File: src/rtl/decrypt_stream_pkg.sv
// Shared definitions for the receive-side stream decryptor: session states and
// the default character width.
package decrypt_stream_pkg;

  localparam int N_DEFAULT = 7;

  typedef enum logic [2:0] {
    IDLE      = 3'd0,
    LOAD      = 3'd1,
    WAIT_INIT = 3'd2,
    RUN       = 3'd3,
    DRAIN     = 3'd4
  } state_e;

endpackage

File: src/rtl/decrypt_stream_ks_fifo.sv
// Small synchronous FIFO that prefetches keystream characters ahead of the
// ciphertext they will be XORed with. DEPTH must be a power of two.
module ks_fifo #(
  parameter int DEPTH = 4,
  parameter int WIDTH = 7
) (
  input  logic             clk,
  input  logic             rst,
  input  logic             flush,
  input  logic             push,
  input  logic [WIDTH-1:0] push_data,
  input  logic             pop,
  output logic [WIDTH-1:0] head,
  output logic             full,
  output logic             empty
);

  localparam int AW = (DEPTH > 1) ? $clog2(DEPTH) : 1;
  localparam logic [AW:0] FULL_CNT = DEPTH[AW:0];

  logic [WIDTH-1:0] mem_q [DEPTH];
  logic [AW-1:0]    wr_ptr_q, wr_ptr_d;
  logic [AW-1:0]    rd_ptr_q, rd_ptr_d;
  logic [AW:0]      count_q, count_d;
  logic             do_push;
  logic             do_pop;

  assign full    = (count_q == FULL_CNT);
  assign empty   = (count_q == '0);
  assign head    = mem_q[rd_ptr_q];
  assign do_push = push && !full && !flush;
  assign do_pop  = pop && !empty && !flush;

  always_comb begin
    wr_ptr_d = wr_ptr_q;
    rd_ptr_d = rd_ptr_q;
    count_d  = count_q;
    if (flush) begin
      wr_ptr_d = '0;
      rd_ptr_d = '0;
      count_d  = '0;
    end else begin
      if (do_push) wr_ptr_d = wr_ptr_q + 1'b1;
      if (do_pop)  rd_ptr_d = rd_ptr_q + 1'b1;
      // Simultaneous push and pop leaves occupancy unchanged.
      case ({do_push, do_pop})
        2'b10:   count_d = count_q + 1'b1;
        2'b01:   count_d = count_q - 1'b1;
        default: count_d = count_q;
      endcase
    end
  end

  always_ff @(posedge clk or negedge rst) begin
    if (!rst) begin
      wr_ptr_q <= '0;
      rd_ptr_q <= '0;
      count_q  <= '0;
    end else begin
      wr_ptr_q <= wr_ptr_d;
      rd_ptr_q <= rd_ptr_d;
      count_q  <= count_d;
    end
  end

  always_ff @(posedge clk) begin
    if (do_push) mem_q[wr_ptr_q] <= push_data;
  end

endmodule

File: src/rtl/decrypt_stream.sv
// Receive-side stream decryptor: loads the key into the keystream generator,
// prefetches keystream, and XORs each ciphertext character into plaintext.
module decrypt_stream
  import decrypt_stream_pkg::*;
#(
  parameter int N        = N_DEFAULT,
  parameter int KS_DEPTH = 4,
  parameter int CW       = 16
) (
  input  logic          clk,
  input  logic          rst,
  input  logic          start,
  input  logic [N-1:0]  password,
  output logic [N-1:0]  key_out,
  output logic          key_load,
  input  logic          ks_init_done,
  input  logic [N-1:0]  ks_data,
  input  logic          ks_valid,
  output logic          ks_ready,
  input  logic [N-1:0]  ct_data,
  input  logic          ct_last,
  input  logic          ct_valid,
  output logic          ct_ready,
  output logic [N-1:0]  pt_data,
  output logic          pt_last,
  output logic          pt_valid,
  input  logic          pt_ready,
  output logic          busy,
  output logic [CW-1:0] char_count
);

  state_e        state_q, state_d;
  logic [N-1:0]  key_q, key_d;
  logic [CW-1:0] cnt_q, cnt_d;
  logic [N-1:0]  pt_data_q, pt_data_d;
  logic          pt_last_q, pt_last_d;
  logic          pt_valid_q, pt_valid_d;

  logic          fifo_flush;
  logic          fifo_push;
  logic          fifo_pop;
  logic [N-1:0]  fifo_head;
  logic          fifo_full;
  logic          fifo_empty;
  logic          ct_xfer;
  logic          pt_xfer;

  ks_fifo #(
    .DEPTH (KS_DEPTH),
    .WIDTH (N)
  ) u_ks_fifo (
    .clk       (clk),
    .rst       (rst),
    .flush     (fifo_flush),
    .push      (fifo_push),
    .push_data (ks_data),
    .pop       (fifo_pop),
    .head      (fifo_head),
    .full      (fifo_full),
    .empty     (fifo_empty)
  );

  assign pt_xfer = pt_valid_q && pt_ready;

  always_comb begin
    state_d    = state_q;
    key_d      = key_q;
    cnt_d      = cnt_q;
    pt_data_d  = pt_data_q;
    pt_last_d  = pt_last_q;
    pt_valid_d = pt_valid_q;
    fifo_flush = 1'b0;
    ks_ready   = 1'b0;
    ct_ready   = 1'b0;

    case (state_q)
      IDLE: begin
        if (start) begin
          key_d      = password;
          cnt_d      = '0;
          fifo_flush = 1'b1;
          state_d    = LOAD;
        end
      end
      LOAD: begin
        state_d = WAIT_INIT;
      end
      WAIT_INIT: begin
        // Prefetch may begin in the very cycle the generator reports ready.
        ks_ready = ks_init_done && !fifo_full;
        if (ks_init_done) state_d = RUN;
      end
      RUN: begin
        ks_ready = !fifo_full;
        ct_ready = !fifo_empty && (!pt_valid_q || pt_ready);
        if (ct_valid && ct_ready && ct_last) state_d = DRAIN;
      end
      DRAIN: begin
        // Leftover keystream belongs to this session only, so drop it on exit.
        if (pt_xfer) begin
          state_d    = IDLE;
          fifo_flush = 1'b1;
        end
      end
      default: begin
        state_d = IDLE;
      end
    endcase

    ct_xfer   = ct_valid && ct_ready;
    fifo_pop  = ct_xfer;
    fifo_push = ks_valid && ks_ready;

    if (ct_xfer) begin
      pt_data_d  = ct_data ^ fifo_head;
      pt_last_d  = ct_last;
      pt_valid_d = 1'b1;
      cnt_d      = cnt_q + 1'b1;
    end else if (pt_xfer) begin
      pt_valid_d = 1'b0;
    end
  end

  always_ff @(posedge clk or negedge rst) begin
    if (!rst) begin
      state_q    <= IDLE;
      key_q      <= '0;
      cnt_q      <= '0;
      pt_data_q  <= '0;
      pt_last_q  <= 1'b0;
      pt_valid_q <= 1'b0;
    end else begin
      state_q    <= state_d;
      key_q      <= key_d;
      cnt_q      <= cnt_d;
      pt_data_q  <= pt_data_d;
      pt_last_q  <= pt_last_d;
      pt_valid_q <= pt_valid_d;
    end
  end

  assign key_out    = key_q;
  assign key_load   = (state_q == LOAD);
  assign busy       = (state_q != IDLE);
  assign pt_data    = pt_data_q;
  assign pt_last    = pt_last_q;
  assign pt_valid   = pt_valid_q;
  assign char_count = cnt_q;

endmodule

File: config.mk
export PLATFORM = asap7
export DESIGN_NAME = decrypt_stream
export DESIGN_NICKNAME = d
export VERILOG_FILES = /design/src/rtl/decrypt_stream_pkg.sv /design/src/rtl/decrypt_stream_ks_fifo.sv /design/src/rtl/decrypt_stream.sv
export SDC_FILE = /design/constraint.sdc
export NUM_CORES = 1
export LEC_CHECK = 0
export BUFFER_PORTS_ARGS = -buffer_cell BUFx2_ASAP7_75t_R
export CORE_MARGIN = 1.2
export CORE_UTILIZATION = 52
export CORNER = TC
export CTS_CLUSTER_DIAMETER = 8
export DETAILED_ROUTE_END_ITERATION = 8
export GPL_ROUTABILITY_DRIVEN = 0
export PLACE_DENSITY = 0.82
export SYNTH_ARGS = -nofsm -noshare
export SYNTH_HDL_FRONTEND = slang
export SYNTH_HIERARCHICAL = 1
export SYNTH_MINIMUM_KEEP_SIZE = 0
export SYNTH_SLANG_ARGS = --single-unit
export TNS_END_PERCENT = 50
File: constraint.sdc
# times in ps, capacitances in fF
create_clock -name clk -period 350 [get_ports clk]
set_clock_uncertainty 5 [all_clocks]
set_input_delay 17.5 -clock clk [delete_from_list [all_inputs] [get_ports clk]]
set_output_delay 17.5 -clock clk [all_outputs]
set_load 2 [all_outputs]
File: asap7_excerpts/config.mk
# Excerpt of asap7/config.mk
# The design's config.mk overrides what is set with ?=.
export DONT_USE_CELLS          = *x1p*_ASAP7* *xp*_ASAP7*
export DONT_USE_CELLS          += SDF* ICG*
export PLACE_DENSITY ?= 0.60
export MIN_ROUTING_LAYER       ?= M2
export MIN_CLK_ROUTING_LAYER   ?= M4
export MAX_ROUTING_LAYER       ?= M7
File: asap7_excerpts/tech.lef
# Excerpt of asap7/lef/asap7_tech_1x_201209.lef
LAYER M2
  TYPE ROUTING ;
  DIRECTION HORIZONTAL ;
  WIDTH 0.018 ;
  PITCH 0.045 0.036 ;
END M2
LAYER M3
  TYPE ROUTING ;
  DIRECTION VERTICAL ;
  PITCH 0.036 ;
  WIDTH 0.018 ;
END M3
LAYER M4
  TYPE ROUTING ;
  DIRECTION HORIZONTAL ;
  PITCH 0.048 ;
  WIDTH 0.024 ;
END M4
LAYER M5
  TYPE ROUTING ;
  DIRECTION VERTICAL ;
  PITCH 0.048 ;
  WIDTH 0.024 ;
END M5
LAYER M6
  TYPE ROUTING ;
  DIRECTION HORIZONTAL ;
  PITCH 0.064 ;
  WIDTH 0.032 ;
END M6
LAYER M7
  TYPE ROUTING ;
  DIRECTION VERTICAL ;
  PITCH 0.064 ;
  WIDTH 0.032 ;
  TYPE ROUTING ;
  DIRECTION VERTICAL ;
END M7
# Excerpt of asap7/lef/asap7sc7p5t_28_R_1x_220121a.lef
SITE asap7sc7p5t
  CLASS CORE ;
  SIZE 0.054 BY 0.270 ;
END asap7sc7p5t
File: asap7_excerpts/setRC.tcl
# Excerpt of asap7/setRC.tcl
# kohm/um and fF/um, for estimates until the routed wires are extracted.
set_layer_rc -layer M2 -resistance 4.62311E-02 -capacitance 1.84542E-01
set_layer_rc -layer M3 -resistance 3.63251E-02 -capacitance 1.53955E-01
set_layer_rc -layer M4 -resistance 2.03083E-02 -capacitance 1.89434E-01
set_layer_rc -layer M5 -resistance 1.93005E-02 -capacitance 1.71593E-01
set_layer_rc -layer M6 -resistance 1.18619E-02 -capacitance 1.76146E-01
set_layer_rc -layer M7 -resistance 1.25311E-02 -capacitance 1.47030E-01
set_wire_rc -signal -resistance 3.23151E-02 -capacitance 1.73323E-01
set_wire_rc -clock -resistance 5.13971E-02 -capacitance 1.44549E-01
File: asap7_excerpts/cells.lib
/* An excerpt, not the whole library; the values are those that the flow read. Cells: for some kinds
   of gate, the type with the most instances after synthesis of run 1. It also covers part of the
   worst setup path after synthesis of run 1. Some of that path's arcs have their delay table, with
   only the index points near the path's slews and loads. Units and nominal conditions, the same in
   each file, are given once. Other cells, attributes and tables are omitted. */
/* asap7/lib/NLDM/asap7sc7p5t_AO_RVT_TT_nldm_211120.lib.gz */
library (asap7sc7p5t_AO_RVT_TT_nldm_211120) {
  delay_model : table_lookup;
  capacitive_load_unit (1,ff);
  leakage_power_unit : "1pW";
  time_unit : "1ps";
  voltage_unit : "1V";
  nom_temperature : 25;
  nom_voltage : 0.7;
  operating_conditions (PVT_0P7V_25C) {
    process : 1;
    temperature : 25;
    voltage : 0.7;
  }
  cell (AO21x1_ASAP7_75t_R) {
    area : 0.08748;
    leakage_power () {
      value : 121.333;
    }
    pin (Y) {
      direction : output;
      function : "(A1 * A2) + (B)";
      max_capacitance : 46.08;
    }
    pin (A1) {
      direction : input;
      capacitance : 0.556025;
    }
    pin (A2) {
      direction : input;
      capacitance : 0.57002;
    }
    pin (B) {
      direction : input;
      capacitance : 0.570737;
    }
  }
}
/* asap7/lib/NLDM/asap7sc7p5t_INVBUF_RVT_TT_nldm_220122.lib.gz */
library (asap7sc7p5t_INVBUF_RVT_TT_nldm_211120) {
  lu_table_template (delay_template_7x7_x1) {
    variable_1 : input_net_transition;
    variable_2 : total_output_net_capacitance;
  }
  cell (BUFx2_ASAP7_75t_R) {
    area : 0.0729;
    pin (Y) {
      direction : output;
      function : "A";
      max_capacitance : 92.16;
      timing () {
        related_pin : "A";
        timing_sense : positive_unate;
        timing_type : combinational;
        cell_rise (delay_template_7x7_x1) {
          index_1 ("20, 40");
          index_2 ("5.76, 11.52");
          values ( \
            "31.5351, 43.0399", \
            "37.1229, 48.6769" \
          );
        }
      }
    }
    pin (A) {
      direction : input;
      capacitance : 0.534279;
    }
  }
  cell (INVx1_ASAP7_75t_R) {
    area : 0.04374;
    leakage_power () {
      value : 51.1588;
    }
    pin (Y) {
      direction : output;
      function : "!A";
      max_capacitance : 46.08;
    }
    pin (A) {
      direction : input;
      capacitance : 0.619928;
    }
  }
}
/* asap7/lib/NLDM/asap7sc7p5t_SEQ_RVT_TT_nldm_220123.lib */
library (asap7sc7p5t_SEQ_RVT_TT_nldm_220123) {
  cell (DFFASRHQNx1_ASAP7_75t_R) {
    area : 0.37908;
    leakage_power () {
      value : 288.555;
    }
    pin (QN) {
      direction : output;
      function : "IQN";
      max_capacitance : 46.08;
    }
    pin (CLK) {
      direction : input;
      capacitance : 0.462899;
    }
    pin (D) {
      direction : input;
      capacitance : 0.561679;
    }
    pin (RESETN) {
      direction : input;
      capacitance : 0.73979;
    }
    pin (SETN) {
      direction : input;
      capacitance : 1.07945;
    }
    ff (IQN,IQNN) {
      clear : "!SETN";
      clocked_on : "CLK";
      next_state : "!D";
      preset : "!RESETN";
    }
  }
}
/* asap7/lib/NLDM/asap7sc7p5t_SIMPLE_RVT_TT_nldm_211120.lib.gz */
library (asap7sc7p5t_SIMPLE_RVT_TT_nldm_211120) {
  lu_table_template (delay_template_7x7_x1) {
    variable_1 : input_net_transition;
    variable_2 : total_output_net_capacitance;
  }
  cell (AND2x2_ASAP7_75t_R) {
    area : 0.08748;
    pin (Y) {
      direction : output;
      function : "(A * B)";
      max_capacitance : 92.16;
      timing () {
        related_pin : "B";
        timing_sense : positive_unate;
        timing_type : combinational;
        cell_rise (delay_template_7x7_x1) {
          index_1 ("5, 10, 20");
          index_2 ("1.44, 2.88");
          values ( \
            "19.3874, 22.9997", \
            "21.042, 24.6474", \
            "24.0901, 27.6689" \
          );
        }
      }
    }
    pin (A) {
      direction : input;
      capacitance : 0.483326;
    }
    pin (B) {
      direction : input;
      capacitance : 0.526322;
    }
  }
  cell (AND3x1_ASAP7_75t_R) {
    area : 0.08748;
    leakage_power () {
      value : 100.76;
    }
    pin (Y) {
      direction : output;
      function : "(A * B * C)";
      max_capacitance : 46.08;
    }
    pin (A) {
      direction : input;
      capacitance : 0.589755;
    }
    pin (B) {
      direction : input;
      capacitance : 0.553015;
    }
    pin (C) {
      direction : input;
      capacitance : 0.55229;
    }
  }
  cell (NAND2x1_ASAP7_75t_R) {
    area : 0.08748;
    pin (Y) {
      direction : output;
      function : "(!A) + (!B)";
      max_capacitance : 46.08;
      timing () {
        related_pin : "B";
        timing_sense : negative_unate;
        timing_type : combinational;
        cell_fall (delay_template_7x7_x1) {
          index_1 ("20, 40, 80");
          index_2 ("2.88, 5.76, 11.52");
          values ( \
            "17.7457, 25.9856, 42.3784", \
            "23.1671, 32.7547, 49.335", \
            "30.0204, 43.0511, 62.8081" \
          );
        }
      }
    }
    pin (A) {
      direction : input;
      capacitance : 0.990183;
    }
    pin (B) {
      direction : input;
      capacitance : 0.990331;
    }
  }
  cell (NOR3x1_ASAP7_75t_R) {
    area : 0.16038;
    pin (Y) {
      direction : output;
      function : "(!A * !B * !C)";
      max_capacitance : 46.08;
      timing () {
        related_pin : "A";
        timing_sense : negative_unate;
        timing_type : combinational;
        cell_rise (delay_template_7x7_x1) {
          index_1 ("20, 40");
          index_2 ("1.44, 2.88, 5.76");
          values ( \
            "16.4381, 22.2232, 33.7218", \
            "20.5141, 27.8923, 39.7806" \
          );
        }
      }
    }
    pin (A) {
      direction : input;
      capacitance : 1.31584;
    }
    pin (B) {
      direction : input;
      capacitance : 1.27821;
    }
    pin (C) {
      direction : input;
      capacitance : 1.2352;
    }
  }
  cell (OR3x1_ASAP7_75t_R) {
    area : 0.08748;
    pin (Y) {
      direction : output;
      function : "(A) + (B) + (C)";
      max_capacitance : 46.08;
      timing () {
        related_pin : "B";
        timing_sense : positive_unate;
        timing_type : combinational;
        cell_fall (delay_template_7x7_x1) {
          index_1 ("20, 40, 80");
          index_2 ("1.44, 2.88");
          values ( \
            "34.5532, 40.4876", \
            "39.0772, 45.0603", \
            "46.0072, 52.2006" \
          );
        }
      }
    }
    pin (A) {
      direction : input;
      capacitance : 0.591509;
    }
    pin (B) {
      direction : input;
      capacitance : 0.553062;
    }
    pin (C) {
      direction : input;
      capacitance : 0.553348;
    }
  }
}
# --- Word-level counts from Yosys, hierarchy flattened ---
# Memory sizes are Yosys's and may differ from the RTL's.
# Index checks and enable logic that the tools add are counted.
classes:
  n_addsub: 5
  eq_ne: 11
  mux: 23
  bitwise: 1
  n_reduce_logical: 28
op_table:
  columns: ["cell", "n"]
  rows:
  - ["$mux 16", 3]
  - ["$add 16x1->16 const B", 1]
  - ["$mux 3", 5]
  - ["$pmux 3 s5", 1]
  - ["$logic_and 1x1->1", 11]
  - ["$reduce_bool 2->1", 5]
  - ["$mux 2", 4]
  - ["$ne 2x2->1 const B", 4]
  - ["$mux 1", 7]
  - ["$xor 7x7->7", 1]
  - ["$eq 3x2->1 const B", 2]
  - ["$eq 3x3->1 const B", 2]
  - ["$logic_not 3->1", 2]
  - ["$pmux 3 s2", 1]
  - ["$reduce_bool 3->1", 2]
  - ["$add 2x1->2 const B", 2]
  - ["$logic_not 1->1", 4]
  - ["$pmux 1 s2", 2]
  - ["$reduce_and 2->1", 2]
  - ["$reduce_and 4->1", 1]
  - ["$add 3x1->3 const B", 1]
  - ["$eq 3x1->1 const B", 1]
  - ["$sub 3x1->3 const B", 1]
  - ["$eq 2x1->1 const B", 1]
  - ["2 further kinds", 2]
totals:
  reg_bits: 42
  mem_bits_rw: 28
  inputBits: 29
  output_inout_bits: 36
  wordCells: 78
  memories: 1
mem_list:
  columns: ["name", "words", "word_bits", "rd", "rd_ports_with_merged_regs", "wr", "line_no", "rtl"]
  rows:
  - ["u_ks_fifo.mem_q", 4, 7, 1, 0, 1, "decrypt_stream_ks_fifo.sv:21", "logic [WIDTH-1:0] mem_q [DEPTH];"]

# --- Logic depth before layout (Yosys ltp) ---
# Gate-level depths: netlist of run 1.
depth:
  ltp_word: 10
  depth_mapped: 10
  mapped_depth_nobuf: 9

# --- By module ---
# Netlist of run 1, hierarchy kept.
by_module_without_submodules:
  columns: ["mod", "n_inst", "cells_each", "area_each_um2", "seq_area_each_um2"]
  rows:
  - ["decrypt_stream", 1, 204, 27.396, 13.268]
  - ["ks_fifo", 1, 211, 26.273, 10.818]

# --- Worst setup path before layout of run 1 ---
# No wires, ideal clock.
synth_path:
  path_kind: "register to register"
  from: "reg u_ks_fifo.count_q[0]"
  to: "reg u_ks_fifo.rd_ptr_q[1]"
  setup_time_ps: 18.8
  t_arrival_ps: 349.6
  required_ps: 326.2
  setup_slack_ps: -23.4
  stages_incl_launch_ff: 11
  path_buffers: 2
  synth_period_minus_slack_ps: 373.4
  path_cell_list: "DFFASRHQNx1 AND3x1 BUFx2 NOR3x1 NAND2x1 INVx1 BUFx2 INVx1 OR3x1 XOR2x2 AND2x2"
synth_via:
  elab_chain_cells: 8
synth_rtl:
  columns: ["element", "line_no", "rtl"]
  rows:
  - ["start: declaration", "decrypt_stream_ks_fifo.sv:24", "logic [AW:0] count_q, count_d;"]
  - ["start signal: assignment", "decrypt_stream_ks_fifo.sv:62", "count_q <= count_d;"]
  - ["$logic_not 3->1", "decrypt_stream_ks_fifo.sv:29", "assign empty = (count_q == '0);"]
  - ["via fifo_empty", "decrypt_stream.sv:44", "logic fifo_empty;"]
  - ["$logic_not 1->1", "decrypt_stream.sv:95", "ct_ready = !fifo_empty && (!pt_valid_q || pt_ready);"]
  - ["$logic_and 1x1->1", "decrypt_stream.sv:95", null]
  - ["$mux 1", "decrypt_stream.sv:76", "case (state_q)"]
  - ["$logic_and 1x1->1", "decrypt_stream.sv:110", "ct_xfer = ct_valid && ct_ready;"]
  - ["via ct_xfer", "decrypt_stream.sv:45", "logic ct_xfer;"]
  - ["$logic_and 1x1->1 (2 in a row)", "decrypt_stream_ks_fifo.sv:32", "assign do_pop = pop && !empty && !flush;"]
  - ["$reduce_bool 2->1 (no source line)", null, null]
  - ["end signal: assignment", "decrypt_stream_ks_fifo.sv:61", "rd_ptr_q <= rd_ptr_d;"]
  - ["end: declaration", "decrypt_stream_ks_fifo.sv:23", "logic [AW-1:0] rd_ptr_q, rd_ptr_d;"]
# The timed path passes the listed nets, and every way through them passes these cells.
# A chain may end at the register's enable or synchronous reset.

# --- Worst setup path after layout of run 1 ---
layout_path:
  from: "reg u_ks_fifo.count_q[0]"
  to: "mem u_ks_fifo.mem_q[0][0]"
layout_via:
  elab_chain_cells: 9
layout_rtl:
  columns: ["element", "line_no", "rtl"]
  rows:
  - ["$eq 3x3->1 (*)", "decrypt_stream_ks_fifo.sv:28", "assign full = (count_q == FULL_CNT);"]
  - ["via fifo_full", "decrypt_stream.sv:43", "logic fifo_full;"]
  - ["$logic_not 1->1 (*)", "decrypt_stream.sv:90, decrypt_stream.sv:94", null]
  - ["$logic_and 1x1->1", "decrypt_stream.sv:90", "ks_ready = ks_init_done && !fifo_full;"]
  - ["$pmux 1 s2 (*)", "decrypt_stream.sv:76", null]
  - ["$logic_and 1x1->1 (*)", "decrypt_stream.sv:112", "fifo_push = ks_valid && ks_ready;"]
  - ["via fifo_push", "decrypt_stream.sv:40", "logic fifo_push;"]
  - ["$logic_and 1x1->1 (*) (2 in a row)", "decrypt_stream_ks_fifo.sv:31", "assign do_push = push && !full && !flush;"]
  - ["$mux 1 (*)", "decrypt_stream_ks_fifo.sv:67", "if (do_push) mem_q[wr_ptr_q] <= push_data;"]
  - ["$mux 1 (implied by the code) (*)", "decrypt_stream_ks_fifo.sv:67", null]
  - ["end: declaration", "decrypt_stream_ks_fifo.sv:21", null]
# Mark *: on every way through the listed nets, which the timed path passes. The rest lies on a longest branch.

# --- Cells and area after synthesis of run 1, for the excerpt's cell types ---
synth_cells_by_type:
  columns: ["lib_cell", "n", "total_area_um2"]
  rows:
  - ["INVx1", 81, 3.543]
  - ["AO21x1", 44, 3.849]
  - ["DFFASRHQNx1", 42, 15.921]
  - ["AND3x1", 34, 2.974]
  - ["OR3x1", 21, 1.837]
  - ["BUFx2", 14, 1.021]
  - ["NAND2x1", 11, 0.962]
  - ["AND2x2", 6, 0.525]
  - ["NOR3x1", 2, 0.321]
  - ["other types (26)", 160, 22.716]
  - ["all cells", 415, 53.669]

# --- Slew, load and delay along the worst setup path after synthesis of run 1 ---
# No wires, ideal clock.
synth_launch:
  path_kind: "register to register"
  launch_clock_arrival_ps: 0.0
synth_path_arcs:
  columns: ["lib_cell", "pins", "edge_in_out", "input_slew_ps", "output_load_fF", "arc_delay_ps"]
  rows:
  - ["DFFASRHQNx1", "CLK to QN", "rise to fall", 0.0, 4.40, 72.6]
  - ["AND3x1", "B to Y", "fall to fall", 47.8, 0.53, 25.5]
  - ["BUFx2", "A to Y", "fall to fall", 8.2, 5.74, 27.9]
  - ["NOR3x1", "A to Y", "fall to rise", 23.6, 2.66, 22.3]
  - ["NAND2x1", "B to Y", "rise to fall", 32.8, 3.38, 22.8]
  - ["INVx1", "A to Y", "fall to rise", 28.8, 2.75, 23.7]
  - ["BUFx2", "A to Y", "rise to rise", 30.2, 7.33, 37.5]
  - ["INVx1", "A to Y", "rise to fall", 35.9, 3.83, 26.7]
  - ["OR3x1", "B to Y", "fall to fall", 32.4, 1.51, 37.6]
  - ["XOR2x2", "B to Y", "fall to rise", 17.6, 0.53, 34.5]
  - ["AND2x2", "B to Y", "rise to rise", 9.0, 0.56, 18.5]
synth_path_end:
  t_arrival_ps: 349.6
  required_ps: 326.2
  setup_slack_ps: -23.4

==> reports/metrics.yaml, run 1 <==
grt_setup_unrepaired: "no"
floorplan.die.height_um: 12.6
wl_on_m2_um: 430
synth_simple_gate_area_share_pct: 22.4
setup-violations-final: 0
yosys.area.top_type: "DFFASRHQNx1"
place.detailed.hpwl_um: 813
final.setup.tns_ps: 0
synthAdderAreaFrac_pct: 0
viasPerCell: 6.68
area_growth_syn_to_layout_pct: 25.5
area_inside_the_core_boundary_um2: 101
dieArea_um2: 158
clock_latency_ps: 67
p_per_area_mw_per_mm2: 18300
total_leakage_power_nw: 52.0
detail_route.wl_per_cell_um: 1.74
comb_power_share_pct: 52.2
vdd_ir_drop_max_v: 0.00629
drt_wl_total_um: 1140
power_switching_share_pct: 37.8
timing.setup.critical_path_class: "register to register"
synth.top_cell.area_share_pct: 29.7
htreeDepth: 3
transition_time_of_the_tightest_slew_check_pin_ps: 187
timing_hold_violations_final: 0
dominantRegCellSynth: "DFFASRHQNx1"
yosys_warnings: 33
synth_compound_area_share_pct: 20.5
power.share.sequential_pct: 34.2
worst_setup_hold_path_clk_slew_ps: 38
die_width_um: 12.6
design.portCount: 65
distinct_cells_synth: 35
synth.avg_cell_area_um2: 0.129
drive_gt1_share_pct: 38.9
cp_data_required_time_ps: 411
final_max_slew_viol_count: 0
diodes: 0
timing.max_cap.violations: 0
asyncSetResetFlopFracSynth_pct: 60.0
worst_slack_ps: 14.3
cts_num_sinks: 70
tritoncts_clock_tree: "built"
clock_power_share_pct: 13.6
cts_setup_buffers: 0
drtPass1Iterations: 4
ys_seq_area_share_pct: 44.9
synth_cells: 415
place_ws_ps: 19.2
clock_root_buffer_master: "BUFx2"
placementRows: 37
run_status: "complete, no violations"
drt_iter0_drc: 190
post-place-cells: 592
synth_comb_area_leader: "simple AND/OR/NAND/NOR gates"
final_min_period_over_clock_period_pct: 95.9
total_internal_power_mw: 0.768
switchingPower_mw: 0.466
remaining_drc_errors: 0
via_count_of_the_first_global_routing_pass: 3985
critical_path_arrival_ps: 397
grt_first_pass_wirelength_um: 1860
setup.worst_path.end_class: "register"
dr_wl_m4_um: 116
synth_xor_xnor_area_share_pct: 2.69
post_synth_main_area_contributors: "DFFASRHQNx1 30%, DFFHQNx1 15%, AO21x1 7.2%"
layout.filler_cells: 488
port_buffers: 64
clockBufferDepth: 2
start_kind: "register"
slew-limit-headroom_pct: 41.6
yosys_register_bits: 70
critical_path_peak_fanout: 11
grt_usage_pct: 8.78
instances_no_fill: 652
worstHoldPathType: "input port to register"
overflow: 0
start_util_pct: 53.2
period_minus_slack_ps: 336
m3_wirelength_um: 552
finish.net_count: 602
postRouteAntennaNets: 0
cts-buffers-inserted: 9
mappedNetlistArea_um2: 53.7
fmax_mhz: 2980
grt_max_degree: 43
num_vias: 4355
[power by group through the flow]
| stage | Combinational, mW | Clock [mW] | Sequential [mW] |
|---|---|---|---|
| after global routing | 0.674 | 0.175 | 0.426 |
| after detailed placement | 0.626 | 0 | 0.431 |
| after CTS | 0.641 | 0.168 | 0.421 |
| after floorplan | 0.507 | 0 | 0.433 |
| final | 0.644 | 0.168 | 0.421 |
| after global placement | 0.618 | 0 | 0.430 |
[sequential cells by signal (all words and copies together), names as in the netlist]
| name | cells |
|---|---|
| u_ks_fifo/count_q | 3 |
| char_count | 16 |
| key_out | 7 |
| state_q | 3 |
| pt_last | 1 |
| pt_valid | 1 |
| u_ks_fifo/rd_ptr_q | 2 |
| u_ks_fifo/mem_q | 28 |
| pt_data | 7 |
| u_ks_fifo/wr_ptr_q | 2 |
[cell usage in the layout (no fill, tap or decap), types with 11 or more instances in the layout]
cell type,count
AND3x1,33
INVx1,77
OA211x2,14
AO21x1,44
AO21x2,18
OA21x2,19
BUFx3,16
BUFx2,117
NAND2x1,11
OR3x1,21
TIEHIx1,42
NOR2x1,14
AND4x1,16
DFFASRHQNx1,42
DFFHQNx1,28
[path summary, 6_finish.rpt]
| check | slack [ps] | start | cells past startpoint | to |
|---|---|---|---|---|
| min reg2reg | 61 | u_ks_fifo/mem_q[3][0] | 2 | u_ks_fifo/mem_q[3][0] |
| min | 7 | ct_data[1] | 4 | pt_data[1] |
| min in group asynchronous | 7 | rst | 3 | key_out[2] |
| max reg2reg | 14 | u_ks_fifo/count_q[0] | 9 | u_ks_fifo/mem_q[0][0] |
| max | 14 | u_ks_fifo/count_q[0] | 9 | u_ks_fifo/mem_q[0][0] |
| max in group asynchronous | 290 | rst | 3 | u_ks_fifo/rd_ptr_q[1] |
[what timing repair did]
action | CTS | global route
endpoints found under the hold margin | 81 | 3
hold buffers | 43 | 1
setup endpoints to repair | 0 | 2
gates resized for setup | 0 | 1
[metrics by stage]
stage                     power, mW  util, %  hold WS (ps)  cell area (um2)
after floorplan               0.940        -         -8.66             55.6
after global placement         1.05     61.9          40.1             62.4
after detailed placement       1.06     61.9          40.5             62.4
after CTS                      1.23     66.7          1.21             67.3
after global routing           1.28     66.8          1.63             67.4
final                          1.23     66.8          7.14             67.4
[area by class of cell]
cell class	instances	area (um2)	area share (%)
multi-input cells	244	24.5	36.4
flip-flops and latches	70	24.1	35.7
well taps	74	2.16	3.20
tie cells	42	1.84	2.73
inverters	81	3.62	5.37
clock buffers	12	1.41	2.10
repair buffers	125	9.42	14.0
clock inverters	4	0.335	0.498
[critical path: stages (launching register included)]
cell         delay [ps]
DFFASRHQNx1          74
AND2x4               30
AND2x4               20
INVx2                 7
AND4x1               32
AND2x2               27
INVx3                13
AO211x2              39
OR3x1                51
AO21x2               33
[Yosys cell counts, drive strengths merged, types with 13 or more instances]
cell type / instances
INV: 81
AO21: 62
DFFASRHQN: 42
AND3: 34
DFFHQN: 28
OR3: 21
OA21: 19
BUF: 18
AND4: 16
NOR2: 14
OA211: 14
OR4: 13
[kinds of logic (layout without fill, tap and decap cells)]
logic type	count (synthesis)	count (layout)
AO/OA/AOI/OAI	107	107
flip-flops	70	70
other	2	42
AND/OR/NAND/NOR	128	128
XOR/XNOR	9	9
buffers and inverters	99	222
[layer usage]
layer,part of all wire [%],global-route usage (%)
M7,0,0
M2,38,21.0
M3,49,16.9
M6,0,0
M4,10,2.48
M5,3.4,2.68
Note: power is estimated with default switching activity, not from simulation.
==> run 2: changes to the inputs <==
--- a/config.mk
+++ b/config.mk
@@ -13,6 +13,7 @@
 export DETAILED_ROUTE_END_ITERATION = 8
 export GPL_ROUTABILITY_DRIVEN = 0
 export PLACE_DENSITY = 0.82
+export RECOVER_POWER = 100
 export SYNTH_ARGS = -nofsm -noshare
 export SYNTH_HDL_FRONTEND = slang
 export SYNTH_HIERARCHICAL = 1
==> reports/metrics.yaml, run 2 (synthesized netlist as in run 1, its figures left out) <==
finalInstanceArea_um2: 67.3
postRouteAntennaNets: 0
htreeDepth: 3
cts-buffers-inserted: 9
vdd_ir_drop_max_v: 0.00629
grt_max_degree: 43
dpl-instance-area_um2: 62.4
final_max_slew_viol_count: 0
setup.reg_to_reg.worst_slack_ps: 11
grt_setup_unrepaired: "no"
finish.net_count: 602
place.detailed.hpwl_um: 813
design.portCount: 65
floorplan.die.height_um: 12.6
overflow: 0
worst_setup_hold_path_clk_slew_ps: 39
place_ws_ps: 19.2
critical_path_arrival_ps: 382
max_flop_register: "u_ks_fifo/mem_q"
dieArea_um2: 158
worstHoldPathType: "input port to asynchronous set/reset pin"
clock_root_buffer_master: "BUFx2"
drtPass1Iterations: 4
via_count_of_the_first_global_routing_pass: 3985
cp_data_required_time_ps: 392
tritoncts_clock_tree: "built"
fmax_mhz: 2950
final_min_period_over_clock_period_pct: 97.0
p_per_area_mw_per_mm2: 18300
diodes: 0
slew-limit-headroom_pct: 36.9
die_width_um: 12.6
drive_gt1_share_pct: 38.4
crit-reg2reg-capture: "u_ks_fifo/count_q[0]"
layout.cells.most_common_list: "121 x BUFx2, 79 x INVx1, 44 x AO21x1, 42 x DFFASRHQNx1, 42 x TIEHIx1"
timing_hold_violations_final: 0
final_common_cell: "BUFx2"
placementRows: 37
timing.setup.critical_path_class: "register to register"
viasPerCell: 6.73
fin_hold_ws_ps: 1.19
grt_usage_pct: 8.78
layout.filler_cells: 495
worst_slack_ps: 10.6
period_minus_slack_ps: 339
number_of_flip_flops_under_the_largest_register_name: 28
grt_first_pass_wirelength_um: 1860
drt_iter0_drc: 216
detail_route.wl_per_cell_um: 1.75
clockBufferDepth: 2
start_kind: "register"
post-place-cells: 592
critical_path_peak_fanout: 7
clock_latency_ps: 67
drt_wl_total_um: 1140
cts_num_sinks: 70
transition_time_of_the_tightest_slew_check_pin_ps: 202
port_buffers: 64
instances_no_fill: 652
worstRegToRegCells: 8
setup.worst_path.end_class: "register"
final_util_pct: 66.7
total_leakage_power_nw: 51.7
start_util_pct: 53.2
timing.max_cap.violations: 0
area_inside_the_core_boundary_um2: 101
setup-violations-final: 0
run_status: "complete, no violations"
area_growth_syn_to_layout_pct: 25.3
num_vias: 4385
remaining_drc_errors: 0
crit-reg2reg-launch: "u_ks_fifo/count_q[1]"
[run 2: metal layers]
metal  GRT usage (%)  wire, um  vias up
M1                 -         -     1675
M2              21.0       429     2329
M3              16.9       552      327
M4              2.48       118       54
M5              2.68        38        0
M6                 0         0        0
M7                 0         0        -
[run 2: worst max-delay path by stage]
stage                                 end  depth (start not counted)                  from
floorplan           u_ks_fifo/mem_q[2][2]                         10  u_ks_fifo/count_q[0]
global placement    u_ks_fifo/mem_q[2][2]                          9  u_ks_fifo/count_q[0]
detailed placement   u_ks_fifo/count_q[0]                          8  u_ks_fifo/count_q[0]
CTS                  u_ks_fifo/count_q[0]                          8  u_ks_fifo/count_q[1]
global route                     ct_ready                          5            state_q[2]
finish               u_ks_fifo/count_q[0]                          8  u_ks_fifo/count_q[1]
[run 2: area by class of cell]
cell class                      count  area [um2]  share of cell area [%]
Multi-Input combinational cell    244        24.5                    36.4
Sequential cell                    70        24.1                    35.8
Tie cell                           42        1.84                    2.73
Tap cell                           74        2.16                    3.21
Clock inverter                      4       0.335                   0.498
Timing Repair Buffer              125        9.36                    13.9
Clock buffer                       12        1.41                    2.10
Inverter                           81        3.59                    5.33
[run 2: per-stage QoR]
| step | TNS, ps | power, mW |
|---|---|---|
| detailed placement | 0 | 1.06 |
| floorplan | -52.6 | 0.940 |
| finish | 0 | 1.23 |
| global route | 0 | 1.27 |
| CTS | 0 | 1.23 |
| global placement | 0 | 1.05 |
[run 2: repair_timing]
| action | CTS | global route |
|---|---|---|
| hold buffers | 43 | 1 |
| endpoints found under the setup margin | 0 | 2 |
| gates resized for setup | 0 | 1 |
| hold endpoints to repair | 81 | 3 |
| setup buffers | 0 | 0 |
[run 2: critical path: stages, from the launching register on]
cell and delay [ps]:
DFFASRHQNx1 72, AND3x2 49, NOR3x1 31, NAND2x1 35, INVx1 30, INVx2 24
OR3x1 22, XNOR2x2 36, AOI21x1 13
[run 2: report_power, final]
group          switching, mW  total (mW)  internal (mW)
Clock                 0.0915       0.168         0.0766
Combinational          0.324       0.642          0.318
Sequential            0.0503       0.421          0.371
Total                  0.466        1.23          0.766
